`config.mk`:
```
export PLATFORM = asap7
export DESIGN_NAME = image_spike_encoder
export DESIGN_NICKNAME = d
export VERILOG_FILES = /design/src/rtl/image_spike_encoder.sv
export SDC_FILE = /design/constraint.sdc
export NUM_CORES = 1
export LEC_CHECK = 0
export ABC_AREA = 1
export BUFFER_PORTS_ARGS = -buffer_cell BUFx3_ASAP7_75t_R
export CAP_MARGIN = 10
export CORE_MARGIN = 2
export CORE_UTILIZATION = 30
export CORNER = TC
export CTS_BUF_LIST = BUFx8_ASAP7_75t_R
export CTS_CLUSTER_DIAMETER = 10
export DETAILED_ROUTE_END_ITERATION = 7
export GPL_ROUTABILITY_DRIVEN = 0
export HOLD_SLACK_MARGIN = 6.0
export PLACE_DENSITY_LB_ADDON = 0.08
export SYNTH_ARGS = -nofsm -noshare
export SYNTH_HDL_FRONTEND = slang
export SYNTH_SLANG_ARGS = --single-unit
```
`constraint.sdc`:
```
# times in ps, capacitances in fF
create_clock -name ACLK -period 470 [get_ports ACLK]
set_input_delay 0 -clock ACLK [delete_from_list [all_inputs] [get_ports ACLK]]
set_output_delay 0 -clock ACLK [all_outputs]
set_load 10 [all_outputs]
```
`src/rtl/image_spike_encoder.sv`:
```
// Pixel-store spike encoder: walks the image and emits one spike per qualifying pixel.
// Optional macro RANK_ORDER_EN selects rank-order (brightest first) encoding; default is threshold mode.
module image_spike_encoder #(
  parameter int NPIX      = 256,
  parameter int PIX_W     = 8,
  parameter int THRESHOLD = 128
) (
  input  logic             ACLK,
  input  logic             ARESETN,
  input  logic             START,
  output logic             BUSY,
  output logic             DONE,
  output logic             MEM_REN,
  output logic [7:0]       MEM_RADDR,
  input  logic [PIX_W-1:0] MEM_RDATA,
  output logic             SPIKE_VALID,
  output logic [7:0]       SPIKE_ADDR,
  input  logic             SPIKE_READY,
  output logic [8:0]       SPIKE_COUNT
);

  localparam logic [2:0] S_IDLE   = 3'd0;
  localparam logic [2:0] S_FETCH  = 3'd1;
  localparam logic [2:0] S_CHECK  = 3'd2;
  localparam logic [2:0] S_EMIT   = 3'd3;
  localparam logic [2:0] S_FINISH = 3'd4;

  logic [2:0] state_q, state_d;
  logic [7:0] idx_q, idx_d;
  logic [8:0] cnt_q, cnt_d;
  logic       match, last_idx, last_pass, adv;

`ifdef RANK_ORDER_EN
  logic [PIX_W-1:0] level_q, level_d;

  // One pass per level from full scale down to 1; level never reaches 0, so dark pixels never match.
  always_comb begin
    match     = (MEM_RDATA == level_q) && (MEM_RDATA != '0);
    last_pass = (level_q == PIX_W'(1));
  end

  always_ff @(posedge ACLK or negedge ARESETN) begin
    if (!ARESETN) level_q <= '0;
    else          level_q <= level_d;
  end
`else
  localparam logic [31:0] THR_EFF = (THRESHOLD == 0) ? 32'd1 : 32'(THRESHOLD);

  always_comb begin
    match     = (32'(MEM_RDATA) >= THR_EFF) && (MEM_RDATA != '0);
    last_pass = 1'b1;
  end
`endif

  assign last_idx = (idx_q == 8'(NPIX-1));

  always_comb begin
    state_d = state_q;
    idx_d   = idx_q;
    cnt_d   = cnt_q;
    adv     = 1'b0;
`ifdef RANK_ORDER_EN
    level_d = level_q;
`endif
    case (state_q)
      S_IDLE: if (START) begin
        state_d = S_FETCH;
        idx_d   = '0;
        cnt_d   = '0;
`ifdef RANK_ORDER_EN
        level_d = '1;
`endif
      end
      S_FETCH: state_d = S_CHECK;
      S_CHECK: begin
        if (match) state_d = S_EMIT;
        else       adv     = 1'b1;
      end
      S_EMIT: if (SPIKE_READY) begin
        cnt_d = cnt_q + 9'd1;
        adv   = 1'b1;
      end
      S_FINISH: state_d = S_IDLE;
      default:  state_d = S_IDLE;
    endcase

    // Shared advance step for both the no-match and the post-handshake paths.
    if (adv) begin
      if (last_idx) begin
        idx_d = '0;
        if (last_pass) state_d = S_FINISH;
        else begin
          state_d = S_FETCH;
`ifdef RANK_ORDER_EN
          level_d = level_q - PIX_W'(1);
`endif
        end
      end else begin
        idx_d   = idx_q + 8'd1;
        state_d = S_FETCH;
      end
    end
  end

  always_ff @(posedge ACLK or negedge ARESETN) begin
    if (!ARESETN) begin
      state_q <= S_IDLE;
      idx_q   <= '0;
      cnt_q   <= '0;
    end else begin
      state_q <= state_d;
      idx_q   <= idx_d;
      cnt_q   <= cnt_d;
    end
  end

  // FINISH is excluded so BUSY falls in the same cycle DONE pulses.
  assign BUSY        = (state_q == S_FETCH) || (state_q == S_CHECK) || (state_q == S_EMIT);
  assign DONE        = (state_q == S_FINISH);
  assign MEM_REN     = (state_q == S_FETCH);
  assign MEM_RADDR   = idx_q;
  assign SPIKE_VALID = (state_q == S_EMIT);
  assign SPIKE_ADDR  = idx_q;
  assign SPIKE_COUNT = cnt_q;

endmodule

```
After elaboration in Yosys (flattened, before gate mapping)
Index checks and enable logic that the tools add are counted.
{"block": "totals", "register_bits": 20, "in_bits": 12, "out_inout_bits": 29, "wordCells": 42}
{"block": "classes", "n_addsub": 2, "order_cmp": 1, "eq_ne": 10, "n_mux": 15, "reduce_logical": 11}
{"operator": "two-way mux 8 bit", "count": 4}
{"operator": "two-way mux 9 bit", "count": 2}
{"operator": "one-hot mux 9 bit (2 select lines)", "count": 1}
{"operator": "two-way mux 3 bit", "count": 4}
{"operator": "one-hot mux 3 bit (4 select lines)", "count": 1}
{"operator": "adder 9 x 1 -> 9 bit, second input constant", "count": 1}
{"operator": "adder 8 x 1 -> 8 bit, second input constant", "count": 1}
{"operator": "equality test 8 bit, second input constant", "count": 1}
{"operator": "greater-or-equal comparator 8 bit, second input constant", "count": 1}
{"operator": "nonzero test 8 bit", "count": 1}
{"operator": "equality test 3 x 2 -> 1 bit, second input constant", "count": 2}
{"operator": "inequality test 3 bit, second input constant", "count": 2}
{"operator": "AND reduction 3 bit", "count": 2}
{"operator": "nonzero test 2 bit", "count": 3}
{"operator": "inequality test 2 x 1 -> 1 bit, second input constant", "count": 2}
{"operator": "equality test 3 x 1 -> 1 bit, second input constant", "count": 1}
{"operator": "equality test 3 bit, second input constant", "count": 1}
{"operator": "zero test 3 bit", "count": 1}
{"operator": "logical OR 1 bit", "count": 2}
{"operator": "two-way mux 1 bit", "count": 2}
{"operator": "inequality test 2 bit, second input constant", "count": 1}
{"operator": "one-hot mux 1 bit (2 select lines)", "count": 1}
{"operator": "AND reduction 2 bit", "count": 1}
{"operator": "logical AND 1 bit", "count": 1}

Longest topological paths before layout
Gate-level depths: netlist of run 1.
{"block": "logic_depth", "depth_word": 6, "mapped_depth": 8, "ltp_nobuf": 7}

Worst setup path after synthesis of run 1
OpenSTA, ideal clock, no wires.
{"block": "synth_timing", "kind": "register to register", "start": "register idx_q[2] (netlist: MEM_RADDR[2])", "end": "register state_q[0]", "arrival_ps": 243.1, "path_slack_ps": 202.7, "stages_incl_launch_ff": 7, "synth_period_minus_slack_ps": 267.3, "path_cell_list": "DFFASRHQNx1 > INVx1 > NAND2x1 > NOR2x1 > NAND2x1 > NOR2x1 > OAI21x1"}
{"block": "synth_between", "elab_chain_cells": 3}
{"item": "start: declaration", "line": "29", "source": "logic [7:0] idx_q, idx_d;"}
{"item": "start signal: assignment", "line": "112", "source": "idx_q <= idx_d;"}
{"item": "equality test 8 bit", "line": "55", "source": "assign last_idx = (idx_q == 8'(NPIX-1));"}
{"item": "two-way mux 3 bit", "line": "89", "source": "if (last_idx) begin"}
{"item": "two-way mux 3 bit", "line": "88", "source": "if (adv) begin"}
{"item": "end signal: assignment", "line": "111", "source": "state_q <= state_d;"}
{"item": "end: declaration", "line": "28", "source": "logic [2:0] state_q, state_d;"}
Every way passes these cells.
A chain may end at the register's enable or synchronous reset.

Worst setup path after layout of run 1
{"block": "layout_timing", "start": "register state_q[2]", "end": "register cnt_q[5] (netlist: SPIKE_COUNT[5])"}
{"block": "layout_between", "elab_chain_cells": 3}
{"item": "equality test 3 x 2 -> 1 bit or zero test 3 bit (tied branches)", "line": "65", "source": "case (state_q)"}
{"item": "inequality test 2 x 1 -> 1 bit (no line) (tied with other cells)"}
{"item": "AND reduction 3 bit (no line)"}
{"item": "end signal: assignment", "line": "113", "source": "cnt_q <= cnt_d;"}
{"item": "end: declaration", "line": "30", "source": "logic [8:0] cnt_q, cnt_d;"}
Parallel ways exist; a longest one is shown, timed or not.

==> summary.md, run 1 <==
| Metric | Value |
|---|---|
| Pin count of the biggest net entering global routing | 21 |
| Via count | 1,444 |
| VDD IR max | 2240 uV |
| Critical path data required time | 499 ps |
| Starting utilization of the core area | a little under a third |
| Chip Width | 12.5 um |
| Commonest non-fill, non-tap cells in the layout | 33 x BUFx3, 23 x INVx1, 20 x DFFASRHQNx1, 20 x TIEHIx1, 20 x NAND2x1 |
| Share of the cycle needed by the critical path after routing | around three fifths |
| Ranking of synthesized cells by area | DFFASRHQNx1 35%, NAND2x1 8.1%, OAI21x1 8.1%, NOR2x1 6.9%, NAND2x2 6.1% |
| Vias in the first global route | between 1,000 and 1,500 |
| Run status | finished clean |
| Post-layout minimum cycle time | 280 ps |
| Post CTS Setup Buffer Count | 0 |
| Register-to-Register Path Depth | 7 |
| Setup crit start | state_q[2]$_DFFE_PN0P_ |
| Final setup violation count | 0 |
| Unrepaired setup endpoints after global routing | false |
| Number of nets still failing antenna checks after routing | 0 |
| Slowest stage delay, CP | 91 ps |
| H-tree Lvls | 1 |
| Post-synthesis instance area | 21.5 um2 |
| Area Overhead vs Synth | 26.4% |
| Switching Fraction | between 50 and 60% |
| Count of clock tree sinks | 20 |
| Data arrival, critical path | 309 ps |
| Wire length of the first global-routing pass | 706 um |
| Quantity of I/O buffers inserted on ports | 33 |
| Startpoint type of the worst setup path | flop |
| Sequential fraction of the synthesis area | 35.2% |
| Clk buf depth | 2 |
| Clock Power Share | 14.0% |
| 1st-pass router iterations | 3 |
| Overall die area | 156 um2 |
| Area of the core region | 67.8 um2 |
| Ys Warns | 1 |
| Biggest area consumer among synthesized cells | DFFASRHQNx1 |
| Most common cell after layout, fill and taps aside | BUFx3 |
| Antenna fix cells | 0 |
| DRC violation count after routing | 0 |
| Switch Pwr | 190 uW |
| Max Clock Skew | ~1.7 ps |
| Total of max-cap violations | 0 |
| Final setup TNS | 0 ps |
| Type of the worst min-delay path | primary input to flop |
| Total clock buffers created by CTS | 3 |
| Die boundary height | 12.5 um |
| HPWL Detailed | roughly 350 um |
| Global routing usage summed across all routing layers | 3.52% |
| Distinct cell type count after synthesis | 26 |
| Power density cells | 12,300 nW/um2 |
| Crit path capture type | flop |
| Ordered list of cells on the worst path | NAND2x2 > NOR2x2 > NAND2x2 > NAND2x2 > INVx5 > NAND2x2 > OAI21x1 |
| Headroom to the max-slew limit | between 70% and 80% |
| Sequential share of power | 22.4% |
| Sum of overflow across all layers after global routing | 0 |
| TritonCTS clock tree | done |
| Later-pin clock latency in the skew report | 45 ps |
| FF+latch count, synth | 20 |
| Gate Count Post-Synth | approximately 160 |
| Post-CTS resize count | 0 |
| Post-Syn Area per Cell | 0.134 um2 |
| Number of top-level pins | 41 |
| Area of all placed cells without fillers | 27.2 um2 |
| Area share of the largest cell type after synthesis | between 30% and 40% |
| Starting DRC count in detailed routing | 35 |
| Final net count | 225 |
| # rows | 30 |
| Flop2flop setup slack | 190 ps |
| Hold Startpoint | SPIKE_READY |
| Timing endpoint of the critical path | SPIKE_COUNT[5]$_DFFE_PN0P_ |
| Ratio of cells with drive above 1 in the final layout | 33.0% |
| Root buffer cell | BUFx8 |
| Endpoint of the most critical register-to-register path | SPIKE_COUNT[5]$_DFFE_PN0P_ |
| Total count of max-transition violations in the final report | 0 |
| Highest net fanout along the worst path | 6 |
| Per-cell routed wire length | 1.57 um |
| Number of buffers added to fix hold violations after cts | 5 |
| Cell internal power dissipation | roughly 150 uW |
| Number of endpoints with negative hold slack in the final report | 0 |
| Transition at the pin with the smallest max-transition slack | between 90 and 100 ps |
| Post-detailed-placement cell area | 26.2 um2 |
| Total Wirelength | around 430 um |
| Achievable Freq | 3.57 GHz |
| Part of the power in combinational logic | 63.6% |
| Slowest-stage cell, CP | DFFASRHQNx1 |
| Leakage component of the power | 0.0209 uW |
| Reg clk slew, reported paths | 17 ps |
| Worst r2r src | state_q[2]$_DFFE_PN0P_ |
| Crit path top cell by count | NAND2x2 |
| Vias/cell | 5.31 |
| Crit Path Category | flop to flop |
[kinds of logic after synthesis]
family	Yosys count	synth area share, %
flops	20	35.2
xor+xnor	5	3.72
other cells	1	0.203
compound gates	31	16.5
simple gates	67	34.4
buf+inv	37	9.95
[flip-flops by register name, summed over array words and instances, names as in the netlist]
name and cells:
state_q 3, SPIKE_COUNT 9, MEM_RADDR 8
[per-layer routing]
metal / routed length, um / share of wire (%) / global-route usage, %
M6: 0 / 0 / 0
M2: 165 / 39 / 7.41
M7: 0 / 0 / 0
M4: 33 / 7.7 / 1.48
M3: 207 / 48 / 7.03
M5: 22 / 5.1 / 1.20
[through the flow]
stage	total power [uW]	cells	utilization, %	setup WS, ps	hold slack [ps]
floorplan	255	180	-	203	-21.2
global placement	291	263	38.6	187	8.73
detailed placement	292	263	38.6	185	8.64
CTS	340	272	40.2	190	7.54
global route	349	272	40.2	179	9.80
finish	336	272	40.2	190	7.73
[area by class of cell]
class	instances	area, um2
tie	20	0.875
fill	351	40.6
tap	60	1.75
sequential	20	7.58
clock buffer	4	0.700
multi-input combinational	103	11.8
inverter	27	1.30
timing repair buffer	38	3.25
[Yosys cell counts, drive strengths merged]
cell type	instances
DFFASRHQN	20
XOR2	5
NAND3	5
TIEHI	1
AND3	3
OAI21	15
NOR2	19
AOI21	7
AND4	3
OA21	4
INV	27
AND2	2
OR4	1
NOR3	5
AO31	1
BUF	10
NAND2	29
AO21	4
[worst max-delay path: cells and delay by family (launching register included)]
kind                   cells  cell delay [ps]
AOI/OAI and AO/OA          1                8
DFF                        1               91
buffers and inverters      1               23
and+or+nand+nor            5              136
[worst min path at each step]
stage,to,slack [ps],cells past startpoint
finish,state_q[0]$_DFFE_PN0P_,8,4
global route,state_q[0]$_DFFE_PN0P_,10,4
CTS,state_q[0]$_DFFE_PN0P_,8,4
detailed placement,SPIKE_COUNT[4]$_DFFE_PN0P_,9,1
global placement,SPIKE_COUNT[5]$_DFFE_PN0P_,9,1
floorplan,MEM_RADDR[0]$_DFFE_PN0P_,-21,0
[power by group through the flow]
stage	sequential [uW]	clock, uW	combinational [uW]
6_report	75.4	47.0	214
2_1_floorplan	72.1	0	183
3_5_place_dp	76.6	0	215
4_1_cts	75.6	47.7	216
3_3_place_gp	76.2	0	215
5_1_grt	77.1	49.2	223
No activity file was read; power rests on OpenSTA's default activity.
==> run 2: changes to the inputs <==
--- a/config.mk
+++ b/config.mk
@@ -5,7 +5,7 @@
 export SDC_FILE = /design/constraint.sdc
 export NUM_CORES = 1
 export LEC_CHECK = 0
-export ABC_AREA = 1
+export ABC_AREA = 0
 export BUFFER_PORTS_ARGS = -buffer_cell BUFx3_ASAP7_75t_R
 export CAP_MARGIN = 10
 export CORE_MARGIN = 2
==> constraint.sdc (replaced) <==
# times in ps, capacitances in fF
create_clock -name ACLK -period 260 [get_ports ACLK]
set_input_delay 0 -clock ACLK [delete_from_list [all_inputs] [get_ports ACLK]]
set_output_delay 0 -clock ACLK [all_outputs]
set_load 10 [all_outputs]
==> summary.md, run 2 <==
| Metric | Value |
|---|---|
| Run status | finished clean |
| Area Overhead vs Synth | 31.7% |
| Sequential fraction of the synthesis area | 38.9% |
| Most frequently used flop master after synthesis | DFFASRHQNx1 |
| Post-Syn Area per Cell | 0.135 um2 |
| DRC violation count after routing | 0 |
| Post-synthesis instance area | just under 20 um2 |
| Reg clk slew, reported paths | approximately 17 ps |
| Sum of overflow across all layers after global routing | 0 |
| Via count | 1,534 |
| Later-pin clock latency in the skew report | about 46 ps |
| Unrepaired setup endpoints after global routing | false |
| FF+latch count, synth | 20 |
| Type of the worst min-delay path | primary input to async pin |
| Post-synthesis xor/xnor area fraction | 0% |
| Final setup TNS | 0 ps |
| Kind of cell adding the most delay to the critical path | flip-flops |
| H-tree Lvls | 1 |
| Simple-gate area share of the yosys netlist | 27.6% |
| Slowest stage delay, CP | 73 ps |
| Vias/cell | 5.90 |
| Crit Path Category | flop to flop |
| Chip Width | between 10 and 15 um |
| Die boundary height | 12.1 um |
| Count of clock tree sinks | 20 |
| Pin count of the biggest net entering global routing | 21 |
| Combined area of the multi-input logic cells | approximately 9.6 um2 |
| Clk buf depth | 2 |
| Quantity of I/O buffers inserted on ports | 33 |
| Total of max-cap violations | 0 |
| Power density cells | 22,400 nW/um2 |
| Area share of the largest cell type after synthesis | 38.9% |
| Final setup violation count | 0 |
| Part of the power in combinational logic | 65.9% |
| Total count of max-transition violations in the final report | 0 |
| Root buffer cell | BUFx8 |
| Most common cell after layout, fill and taps aside | BUFx3 |
| # rows | 29 |
| Design Power | roughly 570 uW |
| Cell internal power dissipation | 273 uW |
| Global routing usage summed across all routing layers | 3.78% |
| Adder-cell area share of the yosys netlist | 0% |
| Starting DRC count in detailed routing | 25 |
| Slowest-stage cell, CP | DFFASRHQNx1 |
| Gate Count Post-Synth | 144 |
| Starting utilization of the core area | 31.1% |
| Sequential share of power | a little over a fifth |
| Data arrival, critical path | 282 ps |
| Wire length of the first global-routing pass | 714 um |
| Layout filler cell count | 327 |
| Async SR Flop Fraction | 100% |
| Biggest area consumer among synthesized cells | DFFASRHQNx1 |
| Overall die area | 145 um2 |
| Achievable Freq | 3.96 GHz |
| Share of the cycle needed by the critical path after routing | 97.0% |
| Distinct cell type count after synthesis | 29 |
| Area of the core region | 62.6 um2 |
| Total Wirelength | 450 um |
| Final core utilization | between 40% and 50% |
| Per-cell routed wire length | approximately 1.7 um |
| Commonest cells in the synthesized netlist | 22 x INVx1, 20 x DFFASRHQNx1, 15 x AND3x1 |
| Vias in the first global route | between 1,000 and 1,500 |
| Number of flip-flops in the largest register | 9 |
| Commonest non-fill, non-tap cells in the layout | 44 x BUFx3, 21 x INVx1, 20 x DFFASRHQNx1, 20 x TIEHIx1, 15 x AND3x1 |
| 1st-pass router iterations | 2 |
| Crit path capture type | flop |
| Leakage component of the power | 0.0204 uW |
| CP bufs+invs | 2 |
| Number of nets still failing antenna checks after routing | 0 |
| VDD IR max | 3060 uV |
| Number of top-level pins | 41 |
| Max Clock Skew | around 2.3 ps |
| Dominant cell by count in the synthesized netlist | INVx1 |
| Final net count | 215 |
| Antenna fix cells | 0 |
| Transition at the pin with the smallest max-transition slack | 88.1 ps |
| Combinational family with the most area after synthesis | simple AND/OR/NAND/NOR gates |
| Post-layout minimum cycle time | 252 ps |
| TritonCTS clock tree | done |
| Number of endpoints with negative hold slack in the final report | 0 |
| Highest net fanout along the worst path | 9 |
| Switching Fraction | 52.5% |
| Clock Power Share | 12.9% |
| Critical path data required time | 290 ps |
| Startpoint type of the worst setup path | flop |
| Ranking of synthesized cells by area | DFFASRHQNx1 39%, AO31x2 7.2%, AND3x1 6.7%, INVx1 4.9%, BUFx2 4.5% |
| Switch Pwr | 302 uW |
| Compound-Gate Fraction of Synth Area | 21.4% |
| Total clock buffers created by CTS | 3 |
| Ratio of cells with drive above 1 in the final layout | 41.1% |
| Ordered list of cells on the worst path | BUFx3 > INVx1 > AO31x2 > AND5x1 > OA21x2 |
| Area taken by flip-flops and latches | 7.58 um2 |
| HPWL Detailed | 356 um |
| Ys Warns | 1 |
| Headroom to the max-slew limit | 72.5% |
==> run 2: layer usage <==
layer,part of all wire (%),wire length [um],global-route usage (%)
M4,6.7,30,1.46
M2,40,180,7.58
M7,0,0,0
M5,3.3,15,1.30
M6,0,0,0
M3,50,225,7.93
==> run 2: final cells by class <==
class | instances | share of cell area [%]
tap | 58 | 6.59
inverter | 22 | 3.81
clock inverter | 1 | 0.284
clock buffer | 3 | 2.05
multi-input combinational | 85 | 37.3
tie | 20 | 3.41
sequential | 20 | 29.6
timing repair buffer | 51 | 17.0
==> run 2: per-stage QoR <==
step           std cells  worst slack (ps)  hold slack (ps)  cell area, um2
3_5_place_dp         249              1.76             8.34            24.5
2_1_floorplan        163              2.29            -21.2            20.3
3_3_place_gp         249              10.2             8.36            24.5
6_report             260              7.79             9.58            25.6
5_1_grt              260              1.68             10.9            25.6
4_1_cts              260              4.45             10.2            25.6
==> run 2: worst paths after layout <==
check                                      startpoint                          to  slack, ps  cells past startpoint
hold / removal                                ARESETN  SPIKE_COUNT[7]$_DFFE_PN0P_         10                      4
setup / recovery               state_q[0]$_DFFE_PN0P_  SPIKE_COUNT[8]$_DFFE_PN0P_          8                      5
setup reg to reg               state_q[0]$_DFFE_PN0P_  SPIKE_COUNT[8]$_DFFE_PN0P_          8                      5
hold reg to reg            SPIKE_COUNT[4]$_DFFE_PN0P_  SPIKE_COUNT[4]$_DFFE_PN0P_         72                      1
max in group asynchronous                     ARESETN      state_q[1]$_DFFE_PN0P_        228                      4
min in group ACLK                         SPIKE_READY  SPIKE_COUNT[0]$_DFFE_PN0P_         11                      4
==> run 2: cells by family (layout without fill, tap and decap cells) <==
group                  Yosys count  in the layout
DFF                             20             20
other                            1             20
AOI/OAI and AO/OA               29             29
buffers and inverters           38             77
and+or+nand+nor                 56             56
==> run 2: repair_timing <==
item / CTS / global route
resized for setup: 0 / 1
hold buffers: 7 / 0
setup endpoints to repair: 0 / 4
setup buffers: 0 / 0
hold endpoints to repair: 23 / 0
==> run 2: power by group through the flow <==
stage | registers (uW) | logic, uW | clock network [uW]
after floorplan | 117 | 309 | 0
after global placement | 123 | 378 | 0
after detailed placement | 124 | 380 | 0
after CTS | 122 | 382 | 75.4
after global routing | 124 | 394 | 79.5
final | 122 | 379 | 74.1
==> run 2: worst register-to-register path, delay by kind of cell, from the launching register on <==
kind | cells | stage delay (ps)
flip-flops | 1 | 73
AO/OA/AOI/OAI | 2 | 63
AND/OR/NAND/NOR | 1 | 48
buffers and inverters | 2 | 52
==> run 3: changes to the inputs <==
--- a/config.mk
+++ b/config.mk
@@ -9,7 +9,7 @@
 export BUFFER_PORTS_ARGS = -buffer_cell BUFx3_ASAP7_75t_R
 export CAP_MARGIN = 10
 export CORE_MARGIN = 2
-export CORE_UTILIZATION = 30
+export CORE_UTILIZATION = 45
 export CORNER = TC
 export CTS_BUF_LIST = BUFx8_ASAP7_75t_R
 export CTS_CLUSTER_DIAMETER = 10
==> summary.md, run 3 (synthesis results as in run 2) <==
| Metric | Value |
|---|---|
| M2 Track Usage GR | 9.76% |
| M3 layer usage reported by global route | 10.5% |
| 1st-pass router iterations | 3 |
| Highest net fanout along the worst path | 6 |
| Max Clock Skew | 1.76 ps |
| Final net count | 219 |
| CP bufs+invs | 1 |
| Sum of overflow across all layers after global routing | 0 |
| Pin count of the biggest net entering global routing | 21 |
| Area Overhead vs Synth | 31.6% |
| Reg clk slew, reported paths | 15 ps |
| Total count of max-transition violations in the final report | 0 |
| Via count | 1,545 |
| Vias/cell | 6.16 |
| Slowest-stage cell, CP | DFFASRHQNx1 |
| Count of clock tree sinks | 20 |
| Final setup TNS | 0 ps |
| Overall die area | roughly 110 um2 |
| Commonest non-fill, non-tap cells in the layout | 47 x BUFx3, 21 x INVx1, 20 x DFFASRHQNx1, 20 x TIEHIx1, 15 x AND3x1 |
| Global routing usage summed across all routing layers | 4.89% |
| Power density cells | around 23,000 nW/um2 |
| Clk buf depth | 2 |
| Die boundary height | 10.6 um |
| HPWL Detailed | roughly 340 um |
| Share of the cycle needed by the critical path after routing | 97.2% |
| Ratio of cells with drive above 1 in the final layout | 42.0% |
| H-tree Lvls | 1 |
| Clock Power Share | between 10% and 20% |
| Vias in the first global route | 1,488 |
| Critical path data required time | 300 ps |
| Cell internal power dissipation | around 280 uW |
| Most congested layer reported by global routing | M3 |
| Data arrival, critical path | around 290 ps |
| Flop2flop setup slack | roughly 7 ps |
| Unrepaired setup endpoints after global routing | false |
| Switching Fraction | 51.8% |
| Sequential share of power | between 20% and 30% |
| Transition at the pin with the smallest max-transition slack | 91.6 ps |
| Number of top-level pins | roughly 40 |
| Total of max-cap violations | 0 |
| Per-cell routed wire length | 1.76 um |
| Ordered list of cells on the worst path | BUFx3 > NOR2x1 > OR4x2 > OR4x1 > AO32x1 |
| Post-layout minimum cycle time | 253 ps |
| Wire length of the first global-routing pass | 712 um |
| Later-pin clock latency in the skew report | 45 ps |
| Switch Pwr | 300 uW |
| Starting DRC count in detailed routing | 50 |
| Smallest setup slack after layout | 7.19 ps |
| Starting utilization of the core area | about 48% |
| Worst path depth | 5 |
| Number of nets still failing antenna checks after routing | 0 |
| Type of the worst min-delay path | primary input to flop |
| Setup WS pre-CTS | 0.389 ps |
| Number of flip-flops in the largest register | 9 |
| Total clock buffers created by CTS | 3 |
| M4 GRT Util | under 10% |
| Quantity of I/O buffers inserted on ports | 33 |
| Root buffer cell | BUFx8 |
| Startpoint type of the worst setup path | flop |
| Endpoint of the most critical register-to-register path | state_q[0]$_DFFE_PN0P_ |
| Headroom to the max-slew limit | 71.4% |
| Area of the core region | 40.2 um2 |
| Final setup violation count | 0 |
| Achievable Freq | 3.96 GHz |
| Most common cell after layout, fill and taps aside | BUFx3 |
| Part of the power in combinational logic | 66.7% |
| VDD IR max | around 6900 uV |
| Antenna fix cells | 0 |
| Number of endpoints with negative hold slack in the final report | 0 |
| Leakage component of the power | roughly 0.021 uW |
| # rows | 23 |
| Kind of cell adding the most delay to the critical path | simple AND/OR/NAND/NOR gates |
| Worst r2r src | state_q[0]$_DFFE_PN0P_ |
| Crit path capture type | flop |
| Timing endpoint of the critical path | state_q[0]$_DFFE_PN0P_ |
| Total Wirelength | approximately 440 um |
| TritonCTS clock tree | done |
| Register-to-Register Path Depth | 5 |
| Run status | finished clean |
| Slowest stage delay, CP | 75 ps |
| DRC violation count after routing | 0 |
| Setup crit start | state_q[0]$_DFFE_PN0P_ |
| Crit Path Category | flop to flop |
| Chip Width | 10.6 um |
[run 3: timing repair]
action | CTS | global route
hold buffers | 7 | 0
endpoints found under the hold margin | 23 | 0
setup buffers | 1 | 4
gates resized for setup | 0 | 1
pin swaps | 0 | 1
cloned | 0 | 0
endpoints found under the setup margin | 1 | 5
[run 3: worst min-delay path by stage]
stage | slack, ps | endpoint | start | cells after the start
finish | 11 | SPIKE_COUNT[0]$_DFFE_PN0P_ | SPIKE_READY | 4
CTS | 11 | SPIKE_COUNT[0]$_DFFE_PN0P_ | SPIKE_READY | 4
global route | 11 | SPIKE_COUNT[0]$_DFFE_PN0P_ | SPIKE_READY | 4
detailed placement | 7 | SPIKE_COUNT[8]$_DFFE_PN0P_ | ARESETN | 1
floorplan | -21 | MEM_RADDR[0]$_DFFE_PN0P_ | ARESETN | 0
global placement | 7 | SPIKE_COUNT[8]$_DFFE_PN0P_ | ARESETN | 1
[run 3: metrics by stage]
step	hold WS, ps	power [uW]	std cells	utilization [%]	cell area (um2)
3_3_place_gp	7.15	492	236	60.0	24.1
4_1_cts	11.0	570	247	62.8	25.3
5_1_grt	11.5	599	251	63.7	25.6
3_5_place_dp	7.50	496	236	60.0	24.1
6_report	11.5	580	251	63.7	25.6
2_1_floorplan	-21.2	425	163	-	20.3
[run 3: tightest hold or removal path, delay by kind of cell]
family,cells,cell delay (ps)
buffers and inverters,2,35
AND/OR/NAND/NOR,1,17
AO/OA/AOI/OAI,1,18
[run 3: power by group through the flow]
stage	Combinational (uW)	Clock [uW]	Sequential, uW
final	387	67.9	125
after global routing	401	71.7	127
after CTS	375	69.2	125
after detailed placement	368	0	128
after global placement	365	0	127
after floorplan	309	0	117
[run 3: routing by layer]
metal  share of wire, %  wire (um)
M2                   38        169
M3                   51        226
M4                  7.0         31
M5                  2.9         13
M6                    0          0
M7                    0          0
[run 3: area by class of cell]
type | instances | area [um2]
inverter | 22 | 0.977
tie | 20 | 0.875
tap | 46 | 1.34
timing repair buffer | 55 | 4.77
clock buffer | 3 | 0.525
sequential | 20 | 7.58
fill | 209 | 14.6
multi-input combinational | 85 | 9.56
